[config.mk]
export PLATFORM = ihp-sg13g2
export DESIGN_NAME = kronos_memarb
export DESIGN_NICKNAME = d
export VERILOG_FILES = /design/src/rtl/kronos_memarb.sv
export SDC_FILE = /design/constraint.sdc
export NUM_CORES = 1
export LEC_CHECK = 0
export ABC_AREA = 1
export BUFFER_PORTS_ARGS = -buffer_cell sg13g2_buf_2
export CORE_MARGIN = 20
export CORE_UTILIZATION = 26
export DETAILED_ROUTE_END_ITERATION = 10
export GPL_TIMING_DRIVEN = 0
export PLACE_DENSITY = 0.9
export RECOVER_POWER = 50
export SLEW_MARGIN = 20
export SYNTH_ARGS = -nofsm -noshare
export SYNTH_HDL_FRONTEND = slang
export SYNTH_SLANG_ARGS = --single-unit
[constraint.sdc]
create_clock -name clk -period 1 [get_ports clk]
set_input_delay 0.2 -clock clk [delete_from_list [all_inputs] [get_ports clk]]
set_output_delay 0.2 -clock clk [all_outputs]
set_load 0.02 [all_outputs]
[src/rtl/kronos_memarb.sv]
// kronos_memarb: shares one req/gnt memory port between instruction fetch and load/store.
// Ports: clk/rstz (async active-low reset); instr_* fetch master (addr, req -> gnt, data);
// data_* load/store master (addr, wdata, mask, wr, req -> gnt, rdata); mem_* shared slave port.
// Build option: define KRONOS_MEMARB_FAIR_EN to bound fetch starvation to MAX_DATA_BURST data grants.
module kronos_memarb #(
    parameter int MAX_DATA_BURST = 4
) (
    input  logic        clk,
    input  logic        rstz,
    input  logic [31:0] instr_addr,
    input  logic        instr_req,
    output logic        instr_gnt,
    output logic [31:0] instr_data,
    input  logic [31:0] data_addr,
    input  logic [31:0] data_wdata,
    input  logic [3:0]  data_mask,
    input  logic        data_wr,
    input  logic        data_req,
    output logic        data_gnt,
    output logic [31:0] data_rdata,
    output logic [31:0] mem_addr,
    output logic [31:0] mem_wdata,
    output logic [3:0]  mem_mask,
    output logic        mem_wr,
    output logic        mem_req,
    input  logic        mem_gnt,
    input  logic [31:0] mem_rdata
);
    typedef enum logic [1:0] {IDLE, OWN_I, OWN_D} state_t;
    state_t state, state_nxt;
    logic fair_turn;
`ifdef KRONOS_MEMARB_FAIR_EN
    localparam int SW = $clog2(MAX_DATA_BURST + 1);
    localparam logic [SW-1:0] MAX_B = SW'(MAX_DATA_BURST);
    logic [SW-1:0] dstreak;
    // Counts data grants that happened while a fetch was waiting.
    always_ff @(posedge clk or negedge rstz) begin
        if (!rstz) dstreak <= '0;
        else if (instr_gnt) dstreak <= '0;
        else if (data_gnt && instr_req && dstreak != MAX_B) dstreak <= dstreak + 1'b1;
        else if (state == IDLE && !instr_req) dstreak <= '0;
    end
    assign fair_turn = dstreak == MAX_B;
`else
    logic unused_burst;
    assign unused_burst = ^MAX_DATA_BURST;
    assign fair_turn = 1'b0;
`endif
    always_ff @(posedge clk or negedge rstz) begin
        if (!rstz) state <= IDLE;
        else state <= state_nxt;
    end
    // Grants are combinational from mem_gnt; the grant cycle always returns to IDLE so
    // a request still held there is only re-arbitrated on the following cycle.
    always_comb begin
        state_nxt = state;
        mem_req   = 1'b0;
        mem_addr  = '0;
        mem_wdata = '0;
        mem_mask  = '0;
        mem_wr    = 1'b0;
        instr_gnt = 1'b0;
        data_gnt  = 1'b0;
        case (state)
            IDLE: state_nxt = (data_req && !(instr_req && fair_turn)) ? OWN_D : instr_req ? OWN_I : IDLE;
            OWN_I: begin
                mem_req   = instr_req;
                mem_addr  = instr_addr;
                mem_mask  = 4'hF;
                instr_gnt = mem_gnt;
                state_nxt = (mem_gnt || !instr_req) ? IDLE : OWN_I;
            end
            OWN_D: begin
                mem_req   = data_req;
                mem_addr  = data_addr;
                mem_wdata = data_wdata;
                mem_mask  = data_mask;
                mem_wr    = data_wr;
                data_gnt  = mem_gnt;
                state_nxt = mem_gnt ? IDLE : OWN_D;
            end
            default: state_nxt = IDLE;
        endcase
    end
    assign instr_data = mem_rdata;
    assign data_rdata = mem_rdata;
endmodule

==> metrics.md, run 1 <==
| Metric | Value |
|---|---|
| Peak per-stage delay on the critical path | `0.19 ns` |
| Setup repair after global routing missed its margin | `yes` |
| Fill cell total of the finished layout | `384` |
| Area of the die | `15,900 um2` |
| 1st-iter DRT viols | `115` |
| Overflow left after global routing | `0` |
| Sort of element at the end of the critical path | `output port` |
| Clock Sinks | `2` |
| Via count of the first global-routing pass | `2,080` |
| Synthesis-stage register bit count | `2` |
| Relative contribution of sequential cells to total power | `5.9%` |
| Number of antenna violations at the first check in global routing | `0` |
| Reg with most FFs | `state` |
| Metal2 WL | `6930 um` |
| Wire per inst | `26.2 um` |
| Number of warnings reported in the yosys synthesis log | `1` |
| Leak | `0.189 uW` |
| WL Metal4 | `167 um` |
| P_sw | `1030 uW` |
| Actual slew at the worst max-slew pin | `0.111 ns` |
| Endpoint required time on the critical path | `0.80 ns` |
| Horizontal extent of the die | `126 um` |
| Detailed-routed wire length on Metal3 | `5890 um` |
| Wire length of the first global-routing pass | `16,900 um` |
| Worst path top cell family by delay | `buffers and inverters` |
| Total number of placement rows | `22` |
| Area grow syn2layout | `159%` |
| Clock tree from TritonCTS | `built` |
| Worst Path Class, Setup | `reg2out` |
| Setup violations, final | `68` |
| Max frequency | `884 MHz` |
| Effective utilization at floorplan | `27.1%` |
| Overall routing resource usage | `10.1%` |
| Power Density | `477 nW/um2` |
| Flip-flop count of the largest register, all copies and words added | `2` |
| Total power | `2370 uW` |
| Post-Syn Area | `1920 um2` |
| Outcome | `complete, but fails checks` |
| CTS Root Buffer Type | `buf_4` |
| Final number of hold-violating endpoints | `0` |
| Most used cell, CP | `buf_16` |
| Minimum period implied by the final worst setup slack | `1.13 ns` |
| Clk buf depth | `2` |
| Logic pwr share | `88.3%` |
| Critical path cell sequence | `inv_4 -> nor2_2 -> buf_8 -> buf_16 -> buf_16 -> nand2_2 -> o21ai_1 -> buf_2` |
| Ratio of cells with drive above 1 in the final layout | `56.8%` |
| Router iterations before antenna repair | `4` |
| # port buffers | `241` |
| I/O pin cnt | `274` |
| Max Slew Vio Count | `0` |
| Final weighted congestion of routability-driven global placement | `0.686` |
| Crit path buf inv count | `5` |
| Area of the core | `7110 um2` |
| Standard cell with the maximum stage delay on the critical path | `dfrbpq_2` |
| Number of nets in the synthesized netlist | `368` |
| Worst-case setup margin in the final layout | `-0.131 ns` |
| Headroom to the max-slew limit | `95.6%` |
| Cell internal pwr | `1340 uW` |
| Path type of the worst min-delay path | `in2reg` |
| Synthesized area per cell | `8.36 um2` |
| Maximum level of the CTS H-tree | `1` |
| Remaining routing DRC violations | `0` |
| Number of vias per cell | `4.23` |
| Maximum fanout along the worst path | `8` |
| Max-cap check violation count | `0` |
| Well tap count | `0` |
| Maximum number of pins on one net before global-route repair | `9` |
| DRT Wirelength | `13,000 um` |
| Final design area excluding fillers | `4980 um2` |
| Number of nets in the layout | `635` |
| Number of distinct library cells after synthesis | `14` |
| Post-route antenna net violation count | `0` |
| Arrival time reported for the critical path endpoint | `0.93 ns` |
| Vias | `2,093` |
| DP Wirelength | `11,400 um` |
| Sequential fraction of the synthesis area | `5.09%` |
| Worst skew pair latency | `0.15 ns` |
| Post-Place Cell Area | `4190 um2` |
| Largest registers | `state x2` |
| Non-filler instance count after layout | `495` |
| Max rail drop VDD | `5.13 mV` |
| Switching Share | `43.6%` |
| Total negative slack | `-5.16 ns` |
| Antenna Cells | `0` |
| Die height | `126 um` |
| Category of the worst setup path launch point | `register` |
| Pins over their fanout limit | `0` |
| Share of the clock period used by the worst path | `113%` |
| Placed cell count | `482` |
| Synthesized instance count | `230` |
| Clock Skews | `0.000509 ns` |
| Violated checks | `setup timing` |
| Num CTS Buffers | `3` |
| Register clock-pin slew on the reported worst setup and hold paths | `0.02 ns` |
| Clock share of power | `5.9%` |
final timing paths:
kind                           from            to  slack [ns]  depth (start not counted)
hold / removal              mem_gnt      state[1]        0.20                          2
min in group asynchronous      rstz      state[0]        0.23                          1
setup / recovery           state[0]  mem_addr[30]       -0.13                          8
setup reg to reg           state[0]      state[0]        0.32                          5
hold reg to reg            state[1]      state[1]        0.35                          3
max in group asynchronous      rstz      state[1]        0.75                          1
metal layers:
layer | part of all wire, % | track usage (%)
Metal5 | 0 | 0
Metal3 | 45 | 16.3
Metal2 | 53 | 25.3
Metal4 | 1.3 | 0
cells by family (layout without fill, tap and decap cells):
kind of cell | count (synthesis) | after routing | share of synthesized area, %
DFF | 2 | 2 | 5.09
AOI/OAI and AO/OA | 38 | 38 | 17.9
and+or+nand+nor | 75 | 75 | 33.7
buffers and inverters | 115 | 380 | 43.3
cells in the final DEF (no fill, tap or decap):
master and count:
dfrbpq_2 2, nand2_2 25, inv_1 38, o21ai_1 38, nand3_1 2, buf_2 205, buf_1 103, nor2_1 1
nor2_2 3, inv_4 1, inv_8 1, nand2_1 11, nor2b_1 21, buf_8 18, buf_4 4, nor2b_2 12
buf_16 10
timing repair:
| item | 4_1_cts | 5_1_grt |
|---|---|---|
| setup buffers | 10 | 5 |
| endpoints found under the setup margin | 72 | 72 |
| hold buffers | 0 | 0 |
| pin swaps | 4 | 4 |
| gates resized for setup | 66 | 33 |
area by class of cell:
cell class | count | area [um2] | share of cell area, %
inverters | 40 | 236 | 4.74
repair buffers | 265 | 2820 | 56.6
plain buffers | 72 | 682 | 13.7
multi-input cells | 113 | 1100 | 22.0
flip-flops and latches | 2 | 102 | 2.04
clock buffers | 3 | 43.5 | 0.875
cell usage after synthesis:
cell type / n / share of area, %
o21ai_1: 38 / 18
inv_4: 1 / 0.57
nand3_1: 2 / 0.94
buf_2: 8 / 3.8
nor2b_1: 33 / 16
buf_1: 64 / 24
inv_1: 38 / 11
nor2_1: 3 / 1.1
nand2_2: 10 / 5.7
nand2_1: 26 / 9.8
buf_8: 3 / 3.7
inv_2: 1 / 0.38
nor2_2: 1 / 0.57
dfrbpq_1: 2 / 5.1
stage by stage:
stage          hold WS (ns)  util, %  worst slack [ns]
6_report              0.201     70.1            -0.131
5_1_grt               0.209     70.1            -0.186
4_1_cts               0.196     67.5            -0.170
3_5_place_dp          0.354     59.0            -0.274
3_3_place_gp          0.349     57.8           -0.0287
2_1_floorplan         0.281        -             0.129
power groups by stage:
| stage | registers (uW) | clock network [uW] | logic [uW] |
|---|---|---|---|
| after global routing | 141 | 155 | 2200 |
| after CTS | 139 | 143 | 1910 |
| after global placement | 135 | 0 | 1450 |
| after floorplan | 135 | 0 | 797 |
| final | 139 | 140 | 2090 |
| after detailed placement | 136 | 0 | 1510 |
Note: power is estimated with default switching activity, not from simulation.
==> inputs of run 2 (changes only) <==
--- a/config.mk
+++ b/config.mk
@@ -10,7 +10,7 @@
 export CORE_MARGIN = 20
 export CORE_UTILIZATION = 26
 export DETAILED_ROUTE_END_ITERATION = 10
-export GPL_TIMING_DRIVEN = 0
+export GPL_TIMING_DRIVEN = 1
 export PLACE_DENSITY = 0.9
 export RECOVER_POWER = 50
 export SLEW_MARGIN = 20
==> metrics.md, run 2 (same netlist as run 1, synthesis figures left out) <==
| Metric | Value |
|---|---|
| Detailed-routed wire length on Metal3 | `3850 um (-35%)` |
| Area of the die | `15,900 um2 (unchanged)` |
| Wire per inst | `25.3 um (-3.6%)` |
| Violated checks | `setup timing` |
| Clock share of power | `7.1% (+1.2 points)` |
| Worst-case setup margin in the final layout | `-0.0701 ns (+0.0611 ns)` |
| Via count of the first global-routing pass | `1,638 (-21%)` |
| Arrival time reported for the critical path endpoint | `0.87 ns (-0.06 ns)` |
| Ratio of cells with drive above 1 in the final layout | `68.6% (+12 points)` |
| DP Wirelength | `7930 um (-31%)` |
| Headroom to the max-slew limit | `95.3% (-0.27 points)` |
| CTS Root Buffer Type | `buf_4` |
| Fill cell total of the finished layout | `418 (+8.9%)` |
| Logic pwr share | `85.8% (-2.5 points)` |
| Total negative slack | `-2.59 ns (+2.57 ns)` |
| Wire length of the first global-routing pass | `12,200 um (-28%)` |
| Number of vias per cell | `4.48 (+6.0%)` |
| Area of the core | `7110 um2 (unchanged)` |
| Max rail drop VDD | `6.95 mV (+35%)` |
| Post-CTS Hold Fix Bufs | `0 (unchanged)` |
| Multi-input gate area in the final layout | `1110 um2 (+1.3%)` |
| Remaining routing DRC violations | `0 (unchanged)` |
| Post-route antenna net violation count | `0 (unchanged)` |
| Number of nets in the layout | `506 (-20%)` |
| Leak | `0.249 uW (+32%)` |
| Overflow left after global routing | `0 (unchanged)` |
| Max-cap check violation count | `0 (unchanged)` |
| Switching Share | `43.4% (-0.23 points)` |
| Placed cell count | `351 (-27%)` |
| # port buffers | `177 (-27%)` |
| Number of stages on the worst hold path | `2 (unchanged)` |
| Final standard cell utilization of the core | `54.0% (-16 points)` |
| Maximum level of the CTS H-tree | `1 (unchanged)` |
| Largest registers | `state x2` |
| Vias | `1,641 (-22%)` |
| Number of antenna violations at the first check in global routing | `0 (unchanged)` |
| Path type of the worst min-delay path | `in2reg` |
| Worst Path Class, Setup | `reg2out` |
| Actual slew at the worst max-slew pin | `0.118 ns (+0.00665 ns)` |
| Router iterations before antenna repair | `4 (unchanged)` |
| Minimum period implied by the final worst setup slack | `1.07 ns (-0.0611 ns)` |
| Endpoint required time on the critical path | `0.80 ns (about the same)` |
| Effective utilization at floorplan | `27.1% (unchanged)` |
| Final number of hold-violating endpoints | `0 (unchanged)` |
| Clock tree from TritonCTS | `built` |
| Overall routing resource usage | `7.09% (-3.0 points)` |
| Pins over their fanout limit | `0 (unchanged)` |
| Final weighted congestion of routability-driven global placement | `0.602 (-12%)` |
| Worst skew pair latency | `0.15 ns (about the same)` |
| Clock Sinks | `2 (unchanged)` |
| Horizontal extent of the die | `126 um (unchanged)` |
| Clk buf depth | `2 (unchanged)` |
| Relative contribution of sequential cells to total power | `7.1% (+1.2 points)` |
| Area grow syn2layout | `99.6%` |
| Setup repair after global routing missed its margin | `yes` |
| Non-filler instance count after layout | `366 (-26%)` |
| Total number of placement rows | `22 (unchanged)` |
| Die height | `126 um (unchanged)` |
| 1st-iter DRT viols | `50 (-57%)` |
| Share of the clock period used by the worst path | `107% (-6.1 points)` |
| WL Metal4 | `129 um (-23%)` |
| Cell internal pwr | `1110 uW (-17%)` |
| Sort of element at the end of the critical path | `output port` |
| Seq. cell area | `102 um2 (unchanged)` |
| Maximum number of pins on one net before global-route repair | `9 (unchanged)` |
| Total power | `1970 uW (-17%)` |
| Clock Skews | `0.000449 ns (-0.0000602 ns)` |
| Max Slew Vio Count | `0 (unchanged)` |
| Leading cell types in the layout, fill and taps excluded | `buf_2, inv_1, o21ai_1` |
| Category of the worst setup path launch point | `register` |
| Reg with most FFs | `state` |
| Antenna Cells | `0 (unchanged)` |
| Flip-flop count of the largest register, all copies and words added | `2 (unchanged)` |
| Well tap count | `0 (unchanged)` |
| Depth of the most critical reg-to-reg path | `7 (+2)` |
| Metal2 WL | `5270 um (-24%)` |
| Max frequency | `934 MHz (+5.7%)` |
| DRT Wirelength | `9250 um (-29%)` |
| Power Density | `513 nW/um2 (+7.6%)` |
| Register clock-pin slew on the reported worst setup and hold paths | `0.02 ns (about the same)` |
| Num CTS Buffers | `3 (unchanged)` |
| Outcome | `complete, but fails checks` |
| I/O pin cnt | `274 (unchanged)` |
| Commonest non-fill, non-tap cell in the layout | `buf_2` |
| Maximum fanout along the worst path | `8 (unchanged)` |
| Setup violations, final | `52 (-24%)` |
| P_sw | `854 uW (-17%)` |
## run 2: changes by cell type in the layout (fill, tap and decap cells not counted), sizes merged
cell	change
buf	-129
## run 2: per-stage QoR
stage          area (um2)  hold WS, ns  setup WS (ns)
2_1_floorplan        1920        0.281          0.129
3_3_place_gp         3170        0.359         0.0539
3_5_place_dp         3170        0.354         0.0215
4_1_cts              3410        0.194        -0.0816
5_1_grt              3840        0.201         -0.133
6_report             3840        0.200        -0.0701
## run 2: path summary, 6_finish.rpt
| check | startpoint | to | slack, ns |
|---|---|---|---|
| hold reg to reg | state[1] | state[1] | 0.37 |
| hold / removal | mem_gnt | state[1] | 0.20 |
| min in group asynchronous | rstz | state[1] | 0.24 |
| setup / recovery | state[0] | mem_wdata[0] | -0.07 |
| max in group asynchronous | rstz | state[0] | 0.74 |
| setup reg to reg | state[0] | state[0] | 0.23 |
## run 2: power by group through the flow
stage          Clock, uW  Combinational (uW)  Sequential, uW
2_1_floorplan          0                 797             135
3_3_place_gp           0                1260             135
3_5_place_dp           0                1280             135
4_1_cts              144                1370             136
5_1_grt              153                1780             140
6_report             141                1690             140
## run 2: what timing repair did
action	in CTS	in global routing
pin swaps	2	5
setup buffers	6	6
gates resized for setup	28	48
setup endpoints to repair	71	72
## run 2: area by class of cell
cell class                      instances  area share [%]
Timing Repair Buffer                  208            61.4
Multi-Input combinational cell        113            29.0
Inverter                               40            5.86
Sequential cell                         2            2.65
Clock buffer                            3            1.13
## run 2: metal layers
metal / up-vias / track usage, % / part of all wire (%)
Metal4: 0 / 0.569 / 1.4
Metal2: 708 / 17.9 / 57
Metal1: 892 / - / -
Metal3: 41 / 10.9 / 42
Metal5: - / 0 / 0
## run 2: worst max-delay path, cell delays in order, from the launching register on
cell and delay, ns:
dfrbpq_2 0.19, inv_4 0.03, nand2_2 0.07, buf_8 0.11
buf_8 0.08, buf_16 0.07, nor2b_1 0.06, buf_2 0.11
==> inputs of run 3 (changes only) <==
--- a/config.mk
+++ b/config.mk
@@ -13,6 +13,7 @@
 export GPL_TIMING_DRIVEN = 1
 export PLACE_DENSITY = 0.9
 export RECOVER_POWER = 50
+export SETUP_SLACK_MARGIN = 0.02
 export SLEW_MARGIN = 20
 export SYNTH_ARGS = -nofsm -noshare
 export SYNTH_HDL_FRONTEND = slang
==> metrics.md, run 3 (same netlist as run 1, synthesis figures left out) <==
| Metric | Value |
|---|---|
| Total number of placement rows | `22 (unchanged)` |
| CTS Root Buffer Type | `buf_4` |
| Remaining routing DRC violations | `0 (unchanged)` |
| DRT Wirelength | `9300 um (+0.49%)` |
| Post-route antenna net violation count | `0 (unchanged)` |
| Largest registers | `state x2` |
| Worst reg2reg path startpoint | `state[0]` |
| Depth of the most critical reg-to-reg path | `7 (unchanged)` |
| Origin of the worst setup path | `state[0]` |
| Max Slew Vio Count | `0 (unchanged)` |
| Number of antenna violations at the first check in global routing | `0 (unchanged)` |
| Number of vias per cell | `4.53 (+0.98%)` |
| Maximum fanout along the worst path | `8 (unchanged)` |
| Number of nets in the layout | `506 (unchanged)` |
| Wire per inst | `25.4 um (+0.49%)` |
| Endpoint required time on the critical path | `0.80 ns (about the same)` |
| Minimum period implied by the final worst setup slack | `1.07 ns (-0.000889 ns)` |
| Headroom to the max-slew limit | `95.7% (+0.39 points)` |
| Maximum level of the CTS H-tree | `1 (unchanged)` |
| Worst reg2reg endpoint | `state[0]` |
| Final weighted congestion of routability-driven global placement | `0.602 (unchanged)` |
| Maximum number of pins on one net before global-route repair | `9 (unchanged)` |
| Overall routing resource usage | `7.09% (unchanged)` |
| Worst-case setup margin in the final layout | `-0.0692 ns (+0.000889 ns)` |
| Max rail drop VDD | `5.66 mV (-19%)` |
| Metal2 WL | `5270 um (about the same)` |
| Critical path cell sequence | `inv_4 -> nand2_2 -> buf_8 -> buf_8 -> buf_16 -> nor2b_1 -> buf_2` |
| I/O pin cnt | `274 (unchanged)` |
| Reg with most FFs | `state` |
| Max frequency | `935 MHz (about the same)` |
| Standard cell with the maximum stage delay on the critical path | `dfrbpq_2` |
| Leak | `0.249 uW (about the same)` |
| Area of the die | `15,900 um2 (unchanged)` |
| DP Wirelength | `7930 um (unchanged)` |
| Path type of the worst min-delay path | `in2reg` |
| Share of the clock period used by the worst path | `107% (about the same)` |
| Max-cap check violation count | `0 (unchanged)` |
| Clock Sinks | `2 (unchanged)` |
| Power Density | `514 nW/um2 (+0.23%)` |
| Die height | `126 um (unchanged)` |
| Setup violations, final | `50 (-3.8%)` |
| Worst Min Path Start | `mem_gnt` |
| Horizontal extent of the die | `126 um (unchanged)` |
| Arrival time reported for the critical path endpoint | `0.87 ns (about the same)` |
| Post-CTS Hold Fix Bufs | `0 (unchanged)` |
| Setup crit end | `mem_wdata[0]` |
| 1st-iter DRT viols | `64 (+28%)` |
| WL Metal4 | `154 um (+19%)` |
| Seq. cell area | `102 um2 (unchanged)` |
| Clock tree from TritonCTS | `built` |
| Actual slew at the worst max-slew pin | `0.108 ns (-0.00974 ns)` |
| Sort of element at the end of the critical path | `output port` |
| Vias | `1,657 (+0.98%)` |
| Area of the core | `7110 um2 (unchanged)` |
| Area grow syn2layout | `101%` |
| Antenna Cells | `0 (unchanged)` |
| Category of the worst setup path launch point | `register` |
| Final number of hold-violating endpoints | `0 (unchanged)` |
| Well tap count | `0 (unchanged)` |
| Effective utilization at floorplan | `27.1% (unchanged)` |
| Violated checks | `setup timing` |
| Worst skew pair latency | `0.15 ns (about the same)` |
| Clock Skews | `0.000454 ns (+0.00000473 ns)` |
| Peak per-stage delay on the critical path | `0.19 ns (about the same)` |
| Via count of the first global-routing pass | `1,638 (unchanged)` |
| Register clock-pin slew on the reported worst setup and hold paths | `0.02 ns (about the same)` |
| Total negative slack | `-2.58 ns (+0.00972 ns)` |
| Worst Path Class, Setup | `reg2out` |
| Overflow left after global routing | `0 (unchanged)` |
| Detailed-routed wire length on Metal3 | `3870 um (+0.52%)` |
| Num CTS Buffers | `3 (unchanged)` |
| Wire length of the first global-routing pass | `12,200 um (unchanged)` |
| # port buffers | `177 (unchanged)` |
| Leading cell types in the layout, fill and taps excluded | `buf_2, inv_1, o21ai_1` |
| Fill cell total of the finished layout | `414 (-0.96%)` |
| Most used cell, CP | `buf_8` |
| Ratio of cells with drive above 1 in the final layout | `68.6% (unchanged)` |
| Commonest non-fill, non-tap cell in the layout | `buf_2` |
| Clk buf depth | `2 (unchanged)` |
| Multi-input gate area in the final layout | `1110 um2 (unchanged)` |
| Router iterations before antenna repair | `4 (unchanged)` |
| Total power | `1990 uW (+0.99%)` |
| Outcome | `complete, but fails checks` |
| Setup repair after global routing missed its margin | `yes` |
| Flip-flop count of the largest register, all copies and words added | `2 (unchanged)` |
| Pins over their fanout limit | `0 (unchanged)` |
| Register-to-register setup slack | `0.23 ns (about the same)` |
-- run 3: changes by cell type in the layout (fill, tap and decap cells not counted) --
cell / before / now
buf_8: 19 / 21
buf_2: 171 / 169
-- run 3: final cells by class --
type	instances	area share, %
Timing Repair Buffer	208	61.7
Multi-Input combinational cell	113	28.8
Inverter	40	5.82
Sequential cell	2	2.63
Clock buffer	3	1.13
-- run 3: metrics by stage --
stage | instance area (um2) | cells | setup slack (ns) | utilization [%] | hold WS [ns]
4_1_cts | 3410 | 360 | -0.0816 | 48.0 | 0.194
3_3_place_gp | 3170 | 351 | 0.0539 | 44.6 | 0.359
2_1_floorplan | 1920 | 230 | 0.129 | - | 0.281
3_5_place_dp | 3170 | 351 | 0.0215 | 44.6 | 0.354
6_report | 3870 | 366 | -0.0692 | 54.4 | 0.200
5_1_grt | 3870 | 366 | -0.133 | 54.4 | 0.201
-- run 3: routing by layer --
layer / track usage (%) / up-vias / part of all wire [%]
Metal1: - / 892 / -
Metal2: 17.9 / 722 / 57
Metal3: 10.9 / 43 / 42
Metal4: 0.569 / 0 / 1.7
Metal5: 0 / - / 0
-- run 3: how the worst min path moves through the flow --
stage                to  slack (ns)  cells after the start
2_1_floorplan  state[1]        0.28                      1
3_3_place_gp   state[1]        0.36                      2
3_5_place_dp   state[1]        0.35                      2
4_1_cts        state[1]        0.19                      2
5_1_grt        state[1]        0.20                      2
6_report       state[1]        0.20                      2
-- run 3: critical path, delay by kind of cell (launching register included) --
family | cells | cell delay, ns
flip-flops | 1 | 0.19
AND/OR/NAND/NOR | 2 | 0.13
buffers and inverters | 5 | 0.40
-- run 3: report_power, final --
| group | switching, uW | total [uW] | internal (uW) |
|---|---|---|---|
| sequential | 8.63 | 140 | 131 |
| clock | 31.9 | 141 | 108 |
| combinational | 818 | 1710 | 890 |
| total | 858 | 1990 | 1130 |
-- run 3: what timing repair did --
action | in CTS | in global routing
setup endpoints to repair | 72 | 72
pin swaps | 2 | 5
setup buffers | 6 | 6
gates resized for setup | 28 | 50
